<file path="src/rtl/controller_pkg.sv">
// Shared encodings for the multicycle RV32I-subset controller: FSM states,
// opcodes, ALU operation/control codes and datapath mux selects.
package controller_pkg;

  typedef enum logic [3:0] {
    S_FETCH,
    S_DECODE,
    S_MEMADR,
    S_MEMREAD,
    S_MEMWRITE,
    S_MEMWB,
    S_EXECUTER,
    S_EXECUTEI,
    S_ALUWB,
    S_BEQ,
    S_JAL,
    S_TRAP
  } state_t;

  localparam logic [6:0] OP_LW  = 7'b0000011;
  localparam logic [6:0] OP_SW  = 7'b0100011;
  localparam logic [6:0] OP_R   = 7'b0110011;
  localparam logic [6:0] OP_I   = 7'b0010011;
  localparam logic [6:0] OP_BEQ = 7'b1100011;
  localparam logic [6:0] OP_JAL = 7'b1101111;

  localparam logic [1:0] ALU_OP_ADD   = 2'b00;
  localparam logic [1:0] ALU_OP_SUB   = 2'b01;
  localparam logic [1:0] ALU_OP_FUNCT = 2'b10;

  localparam logic [2:0] ALU_ADD = 3'b000;
  localparam logic [2:0] ALU_SUB = 3'b001;
  localparam logic [2:0] ALU_AND = 3'b010;
  localparam logic [2:0] ALU_OR  = 3'b011;
  localparam logic [2:0] ALU_SLT = 3'b101;

  localparam logic [1:0] RES_ALUOUT = 2'b00;
  localparam logic [1:0] RES_DATA   = 2'b01;
  localparam logic [1:0] RES_ALU    = 2'b10;

  localparam logic [1:0] SRC_A_PC    = 2'b00;
  localparam logic [1:0] SRC_A_OLDPC = 2'b01;
  localparam logic [1:0] SRC_A_RS1   = 2'b10;

  localparam logic [1:0] SRC_B_RS2  = 2'b00;
  localparam logic [1:0] SRC_B_IMM  = 2'b01;
  localparam logic [1:0] SRC_B_FOUR = 2'b10;

  localparam logic [1:0] IMM_I = 2'b00;
  localparam logic [1:0] IMM_S = 2'b01;
  localparam logic [1:0] IMM_B = 2'b10;
  localparam logic [1:0] IMM_J = 2'b11;

  function automatic logic [1:0] imm_decode(input logic [6:0] opcode);
    case (opcode)
      OP_SW:   return IMM_S;
      OP_BEQ:  return IMM_B;
      OP_JAL:  return IMM_J;
      default: return IMM_I;
    endcase
  endfunction

endpackage

</file>
<file path="src/rtl/alu_op_decoder.sv">
// Maps the FSM's coarse alu_op plus instruction fields to an ALU control code.
// Purely combinational, zero latency, no flow control.
module alu_op_decoder
  import controller_pkg::*;
(
  input  logic [1:0] alu_op,
  input  logic [2:0] funct3,
  input  logic       op5,
  input  logic       funct7b5,
  output logic [2:0] alu_control
);

  always_comb begin
    alu_control = ALU_ADD;
    case (alu_op)
      ALU_OP_SUB: alu_control = ALU_SUB;
      ALU_OP_FUNCT: begin
        case (funct3)
          // Only R-type (op5=1) can encode sub; addi with bit30 set is still add.
          3'b000:  alu_control = (op5 & funct7b5) ? ALU_SUB : ALU_ADD;
          3'b010:  alu_control = ALU_SLT;
          3'b110:  alu_control = ALU_OR;
          3'b111:  alu_control = ALU_AND;
          default: alu_control = ALU_ADD;
        endcase
      end
      default: alu_control = ALU_ADD;
    endcase
  end

endmodule

</file>
<file path="src/rtl/multicycle_controller.sv">
// Multicycle RV32I-subset control FSM: lw 5, sw/R/I/jal 4, beq 3 cycles plus one
// per mem_ready=0 cycle; memory waits hold every request/select stable.
module multicycle_controller
  import controller_pkg::*;
#(
  parameter int RESET_STATE_FETCH = 1
) (
  input  logic       clk,
  input  logic       rst_n,
  input  logic [6:0] op,
  input  logic [2:0] funct3,
  input  logic       funct7b5,
  input  logic       zero,
  input  logic       mem_ready,
  output logic       mem_req,
  output logic       adr_src,
  output logic       ir_write,
  output logic       pc_write,
  output logic       mem_write,
  output logic       reg_write,
  output logic [1:0] result_src,
  output logic [1:0] alu_src_a,
  output logic [1:0] alu_src_b,
  output logic [2:0] alu_control,
  output logic [1:0] imm_src,
  output logic       retire,
  output logic       illegal
);

  // An unsupported parameter value brings the core up trapped rather than running.
  localparam state_t RESET_STATE = (RESET_STATE_FETCH == 1) ? S_FETCH : S_TRAP;

  state_t     state_q, state_d;
  logic [1:0] alu_op;
  logic       mem_req_s, ir_write_s, pc_update, branch;
  logic       mem_write_s, reg_write_s, retire_s;

  always_ff @(posedge clk or negedge rst_n) begin
    if (!rst_n) state_q <= RESET_STATE;
    else        state_q <= state_d;
  end

  always_comb begin
    state_d     = state_q;
    mem_req_s   = 1'b0;
    adr_src     = 1'b0;
    ir_write_s  = 1'b0;
    pc_update   = 1'b0;
    branch      = 1'b0;
    mem_write_s = 1'b0;
    reg_write_s = 1'b0;
    retire_s    = 1'b0;
    result_src  = RES_ALUOUT;
    alu_src_a   = SRC_A_PC;
    alu_src_b   = SRC_B_RS2;
    alu_op      = ALU_OP_ADD;
    case (state_q)
      S_FETCH: begin
        mem_req_s  = 1'b1;
        alu_src_b  = SRC_B_FOUR;
        result_src = RES_ALU;
        if (mem_ready) begin
          ir_write_s = 1'b1;
          pc_update  = 1'b1;
          state_d    = S_DECODE;
        end
      end
      S_DECODE: begin
        alu_src_a = SRC_A_OLDPC;
        alu_src_b = SRC_B_IMM;
        case (op)
          OP_LW, OP_SW: state_d = S_MEMADR;
          OP_R:         state_d = S_EXECUTER;
          OP_I:         state_d = S_EXECUTEI;
          OP_BEQ:       state_d = S_BEQ;
          OP_JAL:       state_d = S_JAL;
          default:      state_d = S_TRAP;
        endcase
      end
      S_MEMADR: begin
        alu_src_a = SRC_A_RS1;
        alu_src_b = SRC_B_IMM;
        state_d   = (op == OP_LW) ? S_MEMREAD : S_MEMWRITE;
      end
      S_MEMREAD: begin
        mem_req_s = 1'b1;
        adr_src   = 1'b1;
        if (mem_ready) state_d = S_MEMWB;
      end
      S_MEMWRITE: begin
        mem_req_s   = 1'b1;
        mem_write_s = 1'b1;
        adr_src     = 1'b1;
        if (mem_ready) begin
          retire_s = 1'b1;
          state_d  = S_FETCH;
        end
      end
      S_MEMWB: begin
        result_src  = RES_DATA;
        reg_write_s = 1'b1;
        retire_s    = 1'b1;
        state_d     = S_FETCH;
      end
      S_EXECUTER: begin
        alu_src_a = SRC_A_RS1;
        alu_src_b = SRC_B_RS2;
        alu_op    = ALU_OP_FUNCT;
        state_d   = S_ALUWB;
      end
      S_EXECUTEI: begin
        alu_src_a = SRC_A_RS1;
        alu_src_b = SRC_B_IMM;
        alu_op    = ALU_OP_FUNCT;
        state_d   = S_ALUWB;
      end
      S_ALUWB: begin
        result_src  = RES_ALUOUT;
        reg_write_s = 1'b1;
        retire_s    = 1'b1;
        state_d     = S_FETCH;
      end
      S_BEQ: begin
        alu_src_a  = SRC_A_RS1;
        alu_src_b  = SRC_B_RS2;
        alu_op     = ALU_OP_SUB;
        result_src = RES_ALUOUT;
        branch     = 1'b1;
        retire_s   = 1'b1;
        state_d    = S_FETCH;
      end
      S_JAL: begin
        // ALUOut holds the target from DECODE; ALU computes the link PC+4 here.
        alu_src_a  = SRC_A_OLDPC;
        alu_src_b  = SRC_B_FOUR;
        result_src = RES_ALUOUT;
        pc_update  = 1'b1;
        state_d    = S_ALUWB;
      end
      S_TRAP:  state_d = S_TRAP;
      default: state_d = S_FETCH;
    endcase
  end

  alu_op_decoder u_alu_op_decoder (
    .alu_op      (alu_op),
    .funct3      (funct3),
    .op5         (op[5]),
    .funct7b5    (funct7b5),
    .alu_control (alu_control)
  );

  // Strobes are masked while reset is held so nothing fires before the first fetch.
  assign mem_req   = rst_n & mem_req_s;
  assign ir_write  = rst_n & ir_write_s;
  assign pc_write  = rst_n & (pc_update | (branch & zero));
  assign mem_write = rst_n & mem_write_s;
  assign reg_write = rst_n & reg_write_s;
  assign retire    = rst_n & retire_s;
  assign illegal   = (state_q == S_TRAP);
  assign imm_src   = imm_decode(op);

endmodule
</file>
<file path="config.mk">
export PLATFORM = asap7
export DESIGN_NAME = multicycle_controller
export DESIGN_NICKNAME = d
export VERILOG_FILES = /design/src/rtl/controller_pkg.sv /design/src/rtl/alu_op_decoder.sv /design/src/rtl/multicycle_controller.sv
export SDC_FILE = /design/constraint.sdc
export NUM_CORES = 1
export LEC_CHECK = 0
export ABC_AREA = 1
export BUFFER_PORTS_ARGS = -buffer_cell BUFx4_ASAP7_75t_R
export CORE_ASPECT_RATIO = 0.7
export CORE_MARGIN = 1.2
export CORE_UTILIZATION = 27
export CORNER = TC
export CTS_CLUSTER_DIAMETER = 50
export DETAILED_ROUTE_END_ITERATION = 10
export MAX_ROUTING_LAYER = M5
export SLEW_MARGIN = 20
export SYNTH_ARGS = -nofsm -noshare
export SYNTH_HDL_FRONTEND = slang
export SYNTH_HIERARCHICAL = 1
export SYNTH_MINIMUM_KEEP_SIZE = 0
export SYNTH_SLANG_ARGS = --single-unit
</file>
<file path="constraint.sdc">
# times in ps, capacitances in fF
create_clock -name clk -period 599 [get_ports clk]
set_clock_uncertainty 20 [all_clocks]
set_input_delay 119.8 -clock clk [delete_from_list [all_inputs] [get_ports clk]]
set_output_delay 119.8 -clock clk [all_outputs]
set_load 3 [all_outputs]
</file>
==> impl_summary.log, run 1 <==
INFO  metric reg.largest.list = state_q (4)
INFO  metric worst_ep_arrival_time = 293 ps
INFO  metric share_comb_of_total_power = 78.1%
INFO  metric clock_buffer_count_from_cts = 3
INFO  metric critical_path.startpoint_type = flop
INFO  metric die_h = 7.53 um
INFO  metric placementRows = 18
INFO  metric worstPathRequired = 459 ps
INFO  metric drt-initial-drc-count = 1
INFO  metric syn_inst = 93
INFO  metric grt_util_all_layers = 5.45%
INFO  metric power.density = 8640 nW/um^2
INFO  metric end_kind = output port
INFO  metric cpLargestDelayFamily = flip-flops
INFO  metric grt_first_pass_wirelength = 403 um
INFO  metric drc = 0
INFO  metric floorplan.core_area = 35.4 sq um
INFO  metric layout_common_cells = BUFx4_ASAP7_75t_R (33), NOR2x1_ASAP7_75t_R (13), INVx1_ASAP7_75t_R (10), NAND2x1_ASAP7_75t_R (9), AOI21x1_ASAP7_75t_R (9)
INFO  metric power_frac_seq = 15.6%
INFO  metric largest_register_ff_count = 4
INFO  metric cp.depth = 6
INFO  metric setup_viol_count_final = 0
INFO  metric post-dp-hpwl = 216 um
INFO  metric timing.hold.ws = 65.4 ps
INFO  metric finish.utilization = 41.7%
INFO  metric number_of_global_route_vias_before_repair = 872
INFO  metric mostFrequentLayoutCell = BUFx4_ASAP7_75t_R
INFO  metric status = finished clean
INFO  metric die_area = 73.3 sq um
INFO  metric dr.pass1.iters = 2
INFO  metric cts_root_buffer = BUFx2_ASAP7_75t_R
INFO  metric io_pins = 34
INFO  metric slowest_delay = 86 ps
INFO  metric p_leak = 0.0138 uW
INFO  metric synth_seq_cells = 4
INFO  metric power_switching = 64.6 uW
INFO  metric start_util = 28.7%
INFO  metric timing.final.hold_violations = 0
INFO  metric internal_power = 63.1 uW
INFO  metric route.final.wire_length = 241 um
INFO  metric synthDistinctLibCells = 26
INFO  metric cts_hold_buffers = 0
INFO  metric timing.max_slew.rel_slack = 73.7%
INFO  metric cts_resized = 0
INFO  metric mappedNetlistArea = 10.2 sq um
INFO  metric clkTransAtPathRegs = 9 ps
INFO  metric power.share.switching = 50.6%
INFO  metric cts.repair_timing.setup_buffer_count = 0
INFO  metric unrepaired_setup_endpoints_after_global_routing = false
INFO  metric yosysWarningCount = 33
INFO  metric clk-insertion-delay-late = 34 ps
INFO  metric clock.fmax = 2310 MHz
INFO  metric cts_tree = built
INFO  metric clock_tree.buffer_depth = 2
INFO  metric period_share = 72.3%
INFO  metric routedWlPerCell = 1.44 um
INFO  metric final_max_slew_viol_count = 0
INFO  metric ir_worst_vdd = 1.52 mV
INFO  metric power_frac_clock = 6.2%
INFO  metric tightestPinTransition = 84.0 ps
INFO  metric syn_avg_cell_area = 0.109 sq um
INFO  metric holdCritPathClass = primary input to async pin
INFO  metric gp_congestion = 0.536
INFO  metric via_count = 908
INFO  metric critical_path.slowest_cell = DFFASRHQNx1_ASAP7_75t_R
INFO  metric globalRouteOverflowTotal = 0
INFO  metric io_buf_count = 33
INFO  metric design.final.nets = 148
INFO  metric post_route_cells_drive_above_1_share = 44.3%
INFO  metric timing.critical_path.cells = INVx2, NOR2x1, AND2x2, AO22x1, AO21x2, BUFx4
INFO  metric largest_register = state_q
INFO  metric tritoncts_num_sinks = 4
INFO  metric max_cap_viol_count = 0
INFO  metric critPathMaxFanout = 5
INFO  metric grt_max_degree = 11
INFO  metric totalNegativeSetupSlack = 0 ps
INFO  metric area.growth.synth_to_final = 45.5%
INFO  metric antenna_violating_nets_post_route = 0
INFO  metric min_period = 433 ps
INFO  metric n_fill_cell = 194
INFO  metric chipWidth = 9.73 um
INFO  metric buffers_and_inverters_on_the_worst_path = 2
INFO  metric worst_r2r_path_depth = 7
INFO  metric antenna_cells_inserted = 0
INFO  metric detail_route.vias_per_cell = 5.44
INFO  metric criticalPathCategory = flop to output port
INFO  metric seq_area_frac_synth = 14.9%
INFO  metric htreeDepth = 1
==> stage by stage <==
stage | total power, uW | std cells | area, sq um | setup WS (ps)
floorplan | 93.3 | 96 | 10.3 | 242
global placement | 120 | 164 | 14.6 | 193
finish | 128 | 167 | 14.8 | 166
global route | 135 | 167 | 14.8 | 154
CTS | 129 | 167 | 14.8 | 165
detailed placement | 121 | 164 | 14.6 | 192
==> cell families (layout without fill, tap and decap cells) <==
family | Yosys count | count (layout) | synth area share, %
compound gates | 25 | 25 | 27.8
buf+inv | 16 | 51 | 9.18
flops | 4 | 4 | 14.9
other cells | 1 | 4 | 0.430
simple gates | 47 | 47 | 47.6
==> path summary, 6_finish.rpt <==
| check | slack, ps | to | startpoint |
|---|---|---|---|
| setup / recovery | 166 | pc_write | state_q[1] |
| hold / removal | 65 | state_q[3] | rst_n |
| setup reg to reg | 329 | state_q[1] | state_q[0] |
| hold reg to reg | 80 | state_q[0] | state_q[1] |
| max in group asynchronous | 479 | state_q[0] | rst_n |
| min in group clk | 80 | state_q[0] | state_q[1] |
==> layout make-up <==
class	instances	area, sq um	area share, %
Inverter	15	0.787	5.33
Tap cell	36	1.05	7.10
Sequential cell	4	1.52	10.3
Tie cell	4	0.175	1.18
Timing Repair Buffer	33	3.37	22.8
Multi-Input combinational cell	72	7.67	51.9
Clock buffer	3	0.219	1.48
==> Yosys cell counts (all sizes together) <==
library cell	number	area share (%)
INV	15	7.7
NOR2	14	13
AND2	10	9.8
NAND2	10	9.2
AOI21	9	10
AND3	7	7.3
OAI21	6	6.9
AO21	5	4.4
DFFASRHQN	4	15
NOR3	3	4.7
AO221	2	2.9
NAND3	2	3.2
OA21	2	2.0
AO22	1	1.3
BUF	1	1.4
OR3	1	0.86
TIEHI	1	0.43
==> power groups by stage <==
stage               combinational (uW)  sequential, uW  clock, uW
global placement                   100            19.9          0
finish                            99.8            19.9       7.98
floorplan                         76.4            16.9          0
detailed placement                 101            20.1          0
CTS                                101            20.0       8.17
global route                       106            20.5       8.79
==> per-layer routing <==
layer  up-vias  global-route usage [%]  wire, um
M2         460                    10.3       112
M4          11                    1.78        21
M3          60                    6.66        95
M7           -                       -         0
M1         377                       -         -
M5           0                    1.91        12
M6           0                       -         0
(Power assumes the default switching activity.)
==> inputs of run 2 (changes only) <==
--- a/config.mk
+++ b/config.mk
@@ -5,7 +5,7 @@
 export SDC_FILE = /design/constraint.sdc
 export NUM_CORES = 1
 export LEC_CHECK = 0
-export ABC_AREA = 1
+export ABC_AREA = 0
 export BUFFER_PORTS_ARGS = -buffer_cell BUFx4_ASAP7_75t_R
 export CORE_ASPECT_RATIO = 0.7
 export CORE_MARGIN = 1.2
==> constraint.sdc (replaced) <==
# times in ps, capacitances in fF
create_clock -name clk -period 370 [get_ports clk]
set_clock_uncertainty 20 [all_clocks]
set_input_delay 74 -clock clk [delete_from_list [all_inputs] [get_ports clk]]
set_output_delay 74 -clock clk [all_outputs]
set_load 3 [all_outputs]
==> impl_summary.log, run 2 <==
INFO  metric status = finished clean
INFO  metric final_max_slew_viol_count = 0 (unchanged)
INFO  metric via_count = 1027 (+13%)
INFO  metric largest_register = state_q
INFO  metric max_cap_viol_count = 0 (unchanged)
INFO  metric netlist_top_cells_area = DFFASRHQNx1_ASAP7_75t_R (16%), AND3x1_ASAP7_75t_R (9.0%), AND4x1_ASAP7_75t_R (7.4%)
INFO  metric timing.max_slew.rel_slack = 83.1% (+9.3 points)
INFO  metric worst_slack = 11.8 ps (-154 ps)
INFO  metric routedWlPerCell = 1.67 um (+15%)
INFO  metric unrepaired_setup_endpoints_after_global_routing = false
INFO  metric power.density = 15900 nW/um^2 (+85%)
INFO  metric cts_tree = built
INFO  metric slowest_delay = 74 ps (-12 ps)
INFO  metric synth.top_cell.area_share = 15.7% (+0.77 points)
INFO  metric min_period = 358 ps
INFO  metric buffers_and_inverters_on_the_worst_path = 2 (unchanged)
INFO  metric worst_ep_arrival_time = 264 ps (-29 ps)
INFO  metric seq_area_frac_synth = 15.7% (+0.77 points)
INFO  metric critical_path.startpoint_type = flop
INFO  metric p_leak = 0.0141 uW (+2.3%)
INFO  metric power_frac_clock = 5.5% (-0.7 points)
INFO  metric gp_congestion = 0.551 (+2.8%)
INFO  metric setup_viol_count_final = 0 (unchanged)
INFO  metric reg.largest.list = state_q (4)
INFO  metric mappedNetlistArea = 9.67 sq um (-4.9%)
INFO  metric critPathMaxFanout = 8 (+3)
INFO  metric worstPathRequired = 276 ps (-183 ps)
INFO  metric drt-initial-drc-count = 26 (+25)
INFO  metric number_of_global_route_vias_before_repair = 1011 (+16%)
INFO  metric route.final.wire_length = 280 um (+16%)
INFO  metric synth_seq_cells = 4 (unchanged)
INFO  metric power_switching = 108 uW (+67%)
INFO  metric power.share.switching = 46.2% (-4.3 points)
INFO  metric cts_hold_buffers = 0 (unchanged)
INFO  metric synthDistinctLibCells = 30 (+15%)
INFO  metric area.growth.synth_to_final = 51.3%
INFO  metric critical_path.slowest_cell = DFFASRHQNx1_ASAP7_75t_R
INFO  metric cpLargestDelayFamily = simple AND/OR/NAND/NOR gates
INFO  metric criticalPathCategory = flop to output port
INFO  metric syn_inst = 93 (unchanged)
INFO  metric clk-insertion-delay-late = 34 ps (about the same)
INFO  metric tritoncts_num_sinks = 4 (unchanged)
INFO  metric end_kind = output port
INFO  metric layout_common_cells = BUFx4_ASAP7_75t_R (33), AND3x1_ASAP7_75t_R (10), INVx1_ASAP7_75t_R (8), AO21x1_ASAP7_75t_R (8)
INFO  metric timing.critical_path.cells = BUFx3, AND4x1, AND3x1, AO21x2, BUFx4
INFO  metric clock.fmax = 2790 MHz
INFO  metric antenna_violating_nets_post_route = 0 (unchanged)
INFO  metric synth_commonest_cells = AND3x1_ASAP7_75t_R (10), AO21x1_ASAP7_75t_R (8), INVx1_ASAP7_75t_R (8)
INFO  metric mostFrequentLayoutCell = BUFx4_ASAP7_75t_R
INFO  metric antenna_cells_inserted = 0 (unchanged)
INFO  metric synth-main-ff-cell = DFFASRHQNx1_ASAP7_75t_R
INFO  metric clock_tree.buffer_depth = 2 (unchanged)
INFO  metric drc = 0 (unchanged)
INFO  metric ir_worst_vdd = 2.65 mV (+74%)
INFO  metric yosysWarningCount = 33 (unchanged)
INFO  metric clock_buffer_count_from_cts = 3 (unchanged)
INFO  metric internal_power = 125 uW (+99%)
INFO  metric dr.pass1.iters = 3 (+1)
INFO  metric start_util = 29.8% (+1.1 points)
INFO  metric totalNegativeSetupSlack = 0 ps (unchanged)
INFO  metric chipWidth = 9.55 um (-1.9%)
INFO  metric power_frac_seq = 11.7% (-3.9 points)
INFO  metric clkTransAtPathRegs = 9 ps (about the same)
INFO  metric synthDominantAreaCellType = DFFASRHQNx1_ASAP7_75t_R
INFO  metric design.final.nets = 151 (+2.0%)
INFO  metric grt_max_degree = 15 (+4)
INFO  metric detail_route.vias_per_cell = 6.11 (+12%)
INFO  metric share_comb_of_total_power = 82.8% (+4.7 points)
INFO  metric grt_first_pass_wirelength = 436 um (+8.2%)
INFO  metric die_area = 70.7 sq um (-3.5%)
INFO  metric post_route_cells_drive_above_1_share = 52.2% (+8.0 points)
INFO  metric htreeDepth = 1 (unchanged)
INFO  metric timing.final.hold_violations = 0 (unchanged)
INFO  metric largest_register_ff_count = 4 (unchanged)
INFO  metric placementRows = 17 (-1)
INFO  metric share_of_synthesized_registers_carrying_an_async_set_or_reset = 100% (unchanged)
INFO  metric io_buf_count = 33 (unchanged)
INFO  metric grt_util_all_layers = 6.32% (+0.87 points)
INFO  metric detailedPlace.worstSlack = 46.3 ps (-146 ps)
INFO  metric cts_root_buffer = BUFx2_ASAP7_75t_R
INFO  metric yosysMostFrequentCell = AND3x1_ASAP7_75t_R
INFO  metric die_h = 7.41 um (-1.7%)
INFO  metric tightestPinTransition = 54.2 ps (-29.8 ps)
INFO  metric syn_avg_cell_area = 0.104 sq um (-4.9%)
INFO  metric floorplan.core_area = 32.5 sq um (-8.4%)
INFO  metric holdCritPathClass = primary input to async pin
INFO  metric globalRouteOverflowTotal = 0 (unchanged)
INFO  metric io_pins = 34 (unchanged)
INFO  metric period_share = 96.8%
INFO  metric post-dp-hpwl = 233 um (+8.2%)
-- run 2: cell type report --
type,instances,area (sq um)
Tap cell,34,0.991
Tie cell,4,0.175
Clock buffer,3,0.219
Timing Repair Buffer,40,4.04
Inverter,14,0.714
Sequential cell,4,1.52
Multi-Input combinational cell,69,6.97
Fill cell,183,17.8
-- run 2: final timing paths --
path | from | to | slack [ps] | cells after the start
worst min-delay path | rst_n | state_q[1] | 20 | 1
worst min register to register | state_q[1] | state_q[3] | 78 | 2
worst max-delay path | state_q[2] | pc_write | 12 | 5
min in group clk | mem_ready | state_q[1] | 67 | 3
max in group asynchronous | rst_n | state_q[2] | 296 | 1
worst max register to register | state_q[2] | state_q[1] | 89 | 7
-- run 2: power by group through the flow --
stage / combinational [uW] / sequential [uW] / clock [uW]
4_1_cts: 187 / 27.2 / 12.9
3_3_place_gp: 186 / 27.3 / 0
5_1_grt: 203 / 27.6 / 14.1
6_report: 193 / 27.3 / 12.8
2_1_floorplan: 136 / 29.6 / 0
3_5_place_dp: 187 / 27.4 / 0
-- run 2: through the flow --
step | hold slack [ps] | power [uW] | util [%] | instance area, sq um | std cells
after floorplan | 32.8 | 165 | - | 9.80 | 96
after global placement | 56.4 | 213 | 43.3 | 14.1 | 162
after detailed placement | 56.5 | 214 | 43.3 | 14.1 | 162
after CTS | 20.1 | 228 | 44.0 | 14.3 | 165
after global routing | 18.7 | 244 | 45.0 | 14.6 | 168
final | 20.0 | 233 | 45.0 | 14.6 | 168
-- run 2: layer usage --
layer / track usage [%] / wire (um) / share of wire, %
M5: 2.32 / 17 / 6.1
M2: 10.8 / 117 / 42
M3: 9.14 / 117 / 42
M4: 1.47 / 27 / 9.6
M6: - / 0 / 0
M7: - / 0 / 0
-- run 2: logic make-up (layout without fill, tap and decap cells) --
group	Yosys count	count (layout)	synth area share, %
simple gates	45	45	44.9
compound gates	23	23	25.3
buf+inv	19	57	11.9
flops	4	4	15.7
other cells	1	4	0.452
xor+xnor	1	1	1.66
-- run 2: what timing repair did --
item / 4_1_cts / 5_1_grt
gates resized for setup: 0 / 1
setup endpoints to repair: 0 / 1
setup buffers: 0 / 3
==> inputs of run 3 (changes only) <==
--- a/config.mk
+++ b/config.mk
@@ -14,6 +14,7 @@
 export CTS_CLUSTER_DIAMETER = 50
 export DETAILED_ROUTE_END_ITERATION = 10
 export MAX_ROUTING_LAYER = M5
+export PLACE_DENSITY_LB_ADDON = 0.3
 export SLEW_MARGIN = 20
 export SYNTH_ARGS = -nofsm -noshare
 export SYNTH_HDL_FRONTEND = slang
==> impl_summary.log, run 3 (same netlist as run 2, synthesis figures left out) <==
INFO  metric largest_register = state_q
INFO  metric reg2reg_to = state_q[1]
INFO  metric cts.repair_timing.setup_buffer_count = 0 (unchanged)
INFO  metric timing.final.hold_violations = 0 (unchanged)
INFO  metric globalRouteOverflowTotal = 0 (unchanged)
INFO  metric cts_tree = built
INFO  metric timing.critical_path.cells = INVx2, AND4x1, INVx2, AND4x1, AO221x2, BUFx4
INFO  metric power.density = 15800 nW/um^2 (-0.83%)
INFO  metric io_buf_count = 33 (unchanged)
INFO  metric number_of_global_route_vias_before_repair = 1035 (+2.4%)
INFO  metric layout_common_cells = BUFx4_ASAP7_75t_R (33), AND3x1_ASAP7_75t_R (9), INVx1_ASAP7_75t_R (8), AO21x1_ASAP7_75t_R (8), AND4x1_ASAP7_75t_R (7)
INFO  metric cpLargestDelayFamily = buffers and inverters
INFO  metric final_max_slew_viol_count = 0 (unchanged)
INFO  metric critPathCapture = alu_control[0]
INFO  metric buffers_and_inverters_on_the_worst_path = 3 (+1)
INFO  metric htreeDepth = 1 (unchanged)
INFO  metric gr-usage-m3 = 9.24% (+0.095 points)
INFO  metric wl_m2 = 102 um (-13%)
INFO  metric timing.max_slew.rel_slack = 84.7% (+1.7 points)
INFO  metric route.final.wire_length = 274 um (-2.1%)
INFO  metric start_util = 29.8% (unchanged)
INFO  metric worst_r2r_path_depth = 6 (-1)
INFO  metric holdCritPathClass = primary input to async pin
INFO  metric n_fill_cell = 175 (-4.4%)
INFO  metric die_h = 7.41 um (unchanged)
INFO  metric totalNegativeSetupSlack = 0 ps (unchanged)
INFO  metric setup_viol_count_final = 0 (unchanged)
INFO  metric cts_hold_buffers = 0 (unchanged)
INFO  metric finish.utilization = 44.1% (-0.99 points)
INFO  metric die_area = 70.7 sq um (unchanged)
INFO  metric clock.fmax = 2780 MHz (-0.40%)
INFO  metric power = 226 uW (-3.0%)
INFO  metric area.growth.synth_to_final = 48.0%
INFO  metric cp-startpoint = state_q[3]
INFO  metric via_count = 1048 (+2.0%)
INFO  metric end_kind = output port
INFO  metric worstPathRequired = 276 ps (about the same)
INFO  metric wl_m4 = 31 um (+15%)
INFO  metric unrepaired_setup_endpoints_after_global_routing = false
INFO  metric clock_buffer_count_from_cts = 3 (unchanged)
INFO  metric tightestPinTransition = 48.8 ps (-5.32 ps)
INFO  metric status = finished clean
INFO  metric grt-busiest-layer = M2
INFO  metric tritoncts_num_sinks = 4 (unchanged)
INFO  metric routedWlPerCell = 1.66 um (-0.36%)
INFO  metric gp_congestion = 0.556 (+0.89%)
INFO  metric criticalPathCategory = flop to output port
INFO  metric min_period = 360 ps (+1.42 ps)
INFO  metric floorplan.core_area = 32.5 sq um (unchanged)
INFO  metric dr.pass1.iters = 2 (-1)
INFO  metric chipWidth = 9.55 um (unchanged)
INFO  metric wl_m3 = 123 um (+5.1%)
INFO  metric p_leak = 0.0136 uW (-3.7%)
INFO  metric clkTransAtPathRegs = 10 ps (about the same)
INFO  metric cts_root_buffer = BUFx2_ASAP7_75t_R
INFO  metric max_cap_viol_count = 0 (unchanged)
INFO  metric critical_path.startpoint_type = flop
INFO  metric design.final.nets = 148 (-2.0%)
INFO  metric use_m4 = 1.12% (-0.35 points)
INFO  metric antenna_violating_nets_post_route = 0 (unchanged)
INFO  metric mostFrequentLayoutCell = BUFx4_ASAP7_75t_R
INFO  metric grt_max_degree = 15 (unchanged)
INFO  metric ir_worst_vdd = 2.34 mV (-12%)
INFO  metric largest_register_ff_count = 4 (unchanged)
INFO  metric placementRows = 17 (unchanged)
INFO  metric critical_path.slowest_cell = DFFASRHQNx1_ASAP7_75t_R
INFO  metric critPathMaxFanout = 8 (unchanged)
INFO  metric cp.depth = 6 (+1)
INFO  metric grt_first_pass_wirelength = 453 um (+3.9%)
INFO  metric timing.hold.ws = 19.1 ps (-0.983 ps)
INFO  metric drt-initial-drc-count = 41 (+58%)
INFO  metric clock_tree.buffer_depth = 2 (unchanged)
INFO  metric grt_use_m2 = 11.3% (+0.53 points)
INFO  metric period_share = 97.2% (+0.38 points)
INFO  metric reg.largest.list = state_q (4)
INFO  metric grt_util_all_layers = 6.45% (+0.13 points)
INFO  metric worst_ep_arrival_time = 266 ps (about the same)
INFO  metric slowest_delay = 63 ps (-11 ps)
INFO  metric antenna_cells_inserted = 0 (unchanged)
INFO  metric clk-insertion-delay-late = 34 ps (about the same)
INFO  metric reg2reg_setup_slack = 104 ps (+15 ps)
INFO  metric post-dp-hpwl = 229 um (-1.9%)
INFO  metric drc = 0 (unchanged)
INFO  metric detail_route.vias_per_cell = 6.35 (+3.9%)
INFO  metric io_pins = 34 (unchanged)
INFO  metric worst_r2r_startpoint = state_q[1]
INFO  metric post_route_cells_drive_above_1_share = 51.1% (-1.1 points)
==> run 3: cell types whose count changed in the layout (fill, tap and decap cells not counted) <==
cell,delta
AND3x2_ASAP7_75t_R,+1
BUFx6f_ASAP7_75t_R,-1
AND4x2_ASAP7_75t_R,-1
AND4x1_ASAP7_75t_R,+1
BUFx3_ASAP7_75t_R,-2
AND3x1_ASAP7_75t_R,-1
==> run 3: what timing repair did <==
action,4_1_cts,5_1_grt
endpoints found under the setup margin,0,1
hold endpoints to repair,0,0
gates resized for setup,0,1
==> run 3: power by group <==
part | leakage, uW | internal [uW] | switching, uW
Combinational | 0.0127 | 91.4 | 94.8
Clock | 0.000205 | 8.14 | 4.95
Sequential | 0.000662 | 20.6 | 6.29
==> run 3: worst reg2reg max path: stages, from the launching register on <==
cell	delay [ps]
DFFASRHQNx1_ASAP7_75t_R	69
BUFx3_ASAP7_75t_R	37
NAND2x1_ASAP7_75t_R	14
OR3x1_ASAP7_75t_R	35
AO21x1_ASAP7_75t_R	24
OA211x2_ASAP7_75t_R	40
NOR2x2_ASAP7_75t_R	10
==> run 3: through the flow <==
step	setup slack, ps	std cells	instance area (sq um)
2_1_floorplan	53.7	96	9.80
3_3_place_gp	49.8	162	14.1
3_5_place_dp	48.0	162	14.1
4_1_cts	10.3	165	14.3
5_1_grt	1.97	165	14.3
6_report	10.4	165	14.3
==> run 3: final cells by class <==
cell class,count,area (sq um),share of cell area [%]
Multi-Input combinational cell,69,6.97,48.7
Timing Repair Buffer,37,3.72,26.0
Sequential cell,4,1.52,10.6
Tap cell,34,0.991,6.93
Inverter,14,0.714,4.99
Clock buffer,3,0.219,1.53
Tie cell,4,0.175,1.22
==> run 3: worst min path at each step <==
stage	from	endpoint	slack, ps	cells past startpoint
finish	rst_n	state_q[3]	19	1
global route	rst_n	state_q[0]	18	1
CTS	rst_n	state_q[2]	19	1
detailed placement	rst_n	state_q[0]	56	1
global placement	rst_n	state_q[0]	56	1
floorplan	rst_n	state_q[0]	33	0
==> run 3: per-layer routing <==
layer	share of wire (%)	vias to the layer above
M1	-	418
M2	37	521
M3	45	89
M4	11	20
M5	6.2	0
M6	0	0
M7	0	-
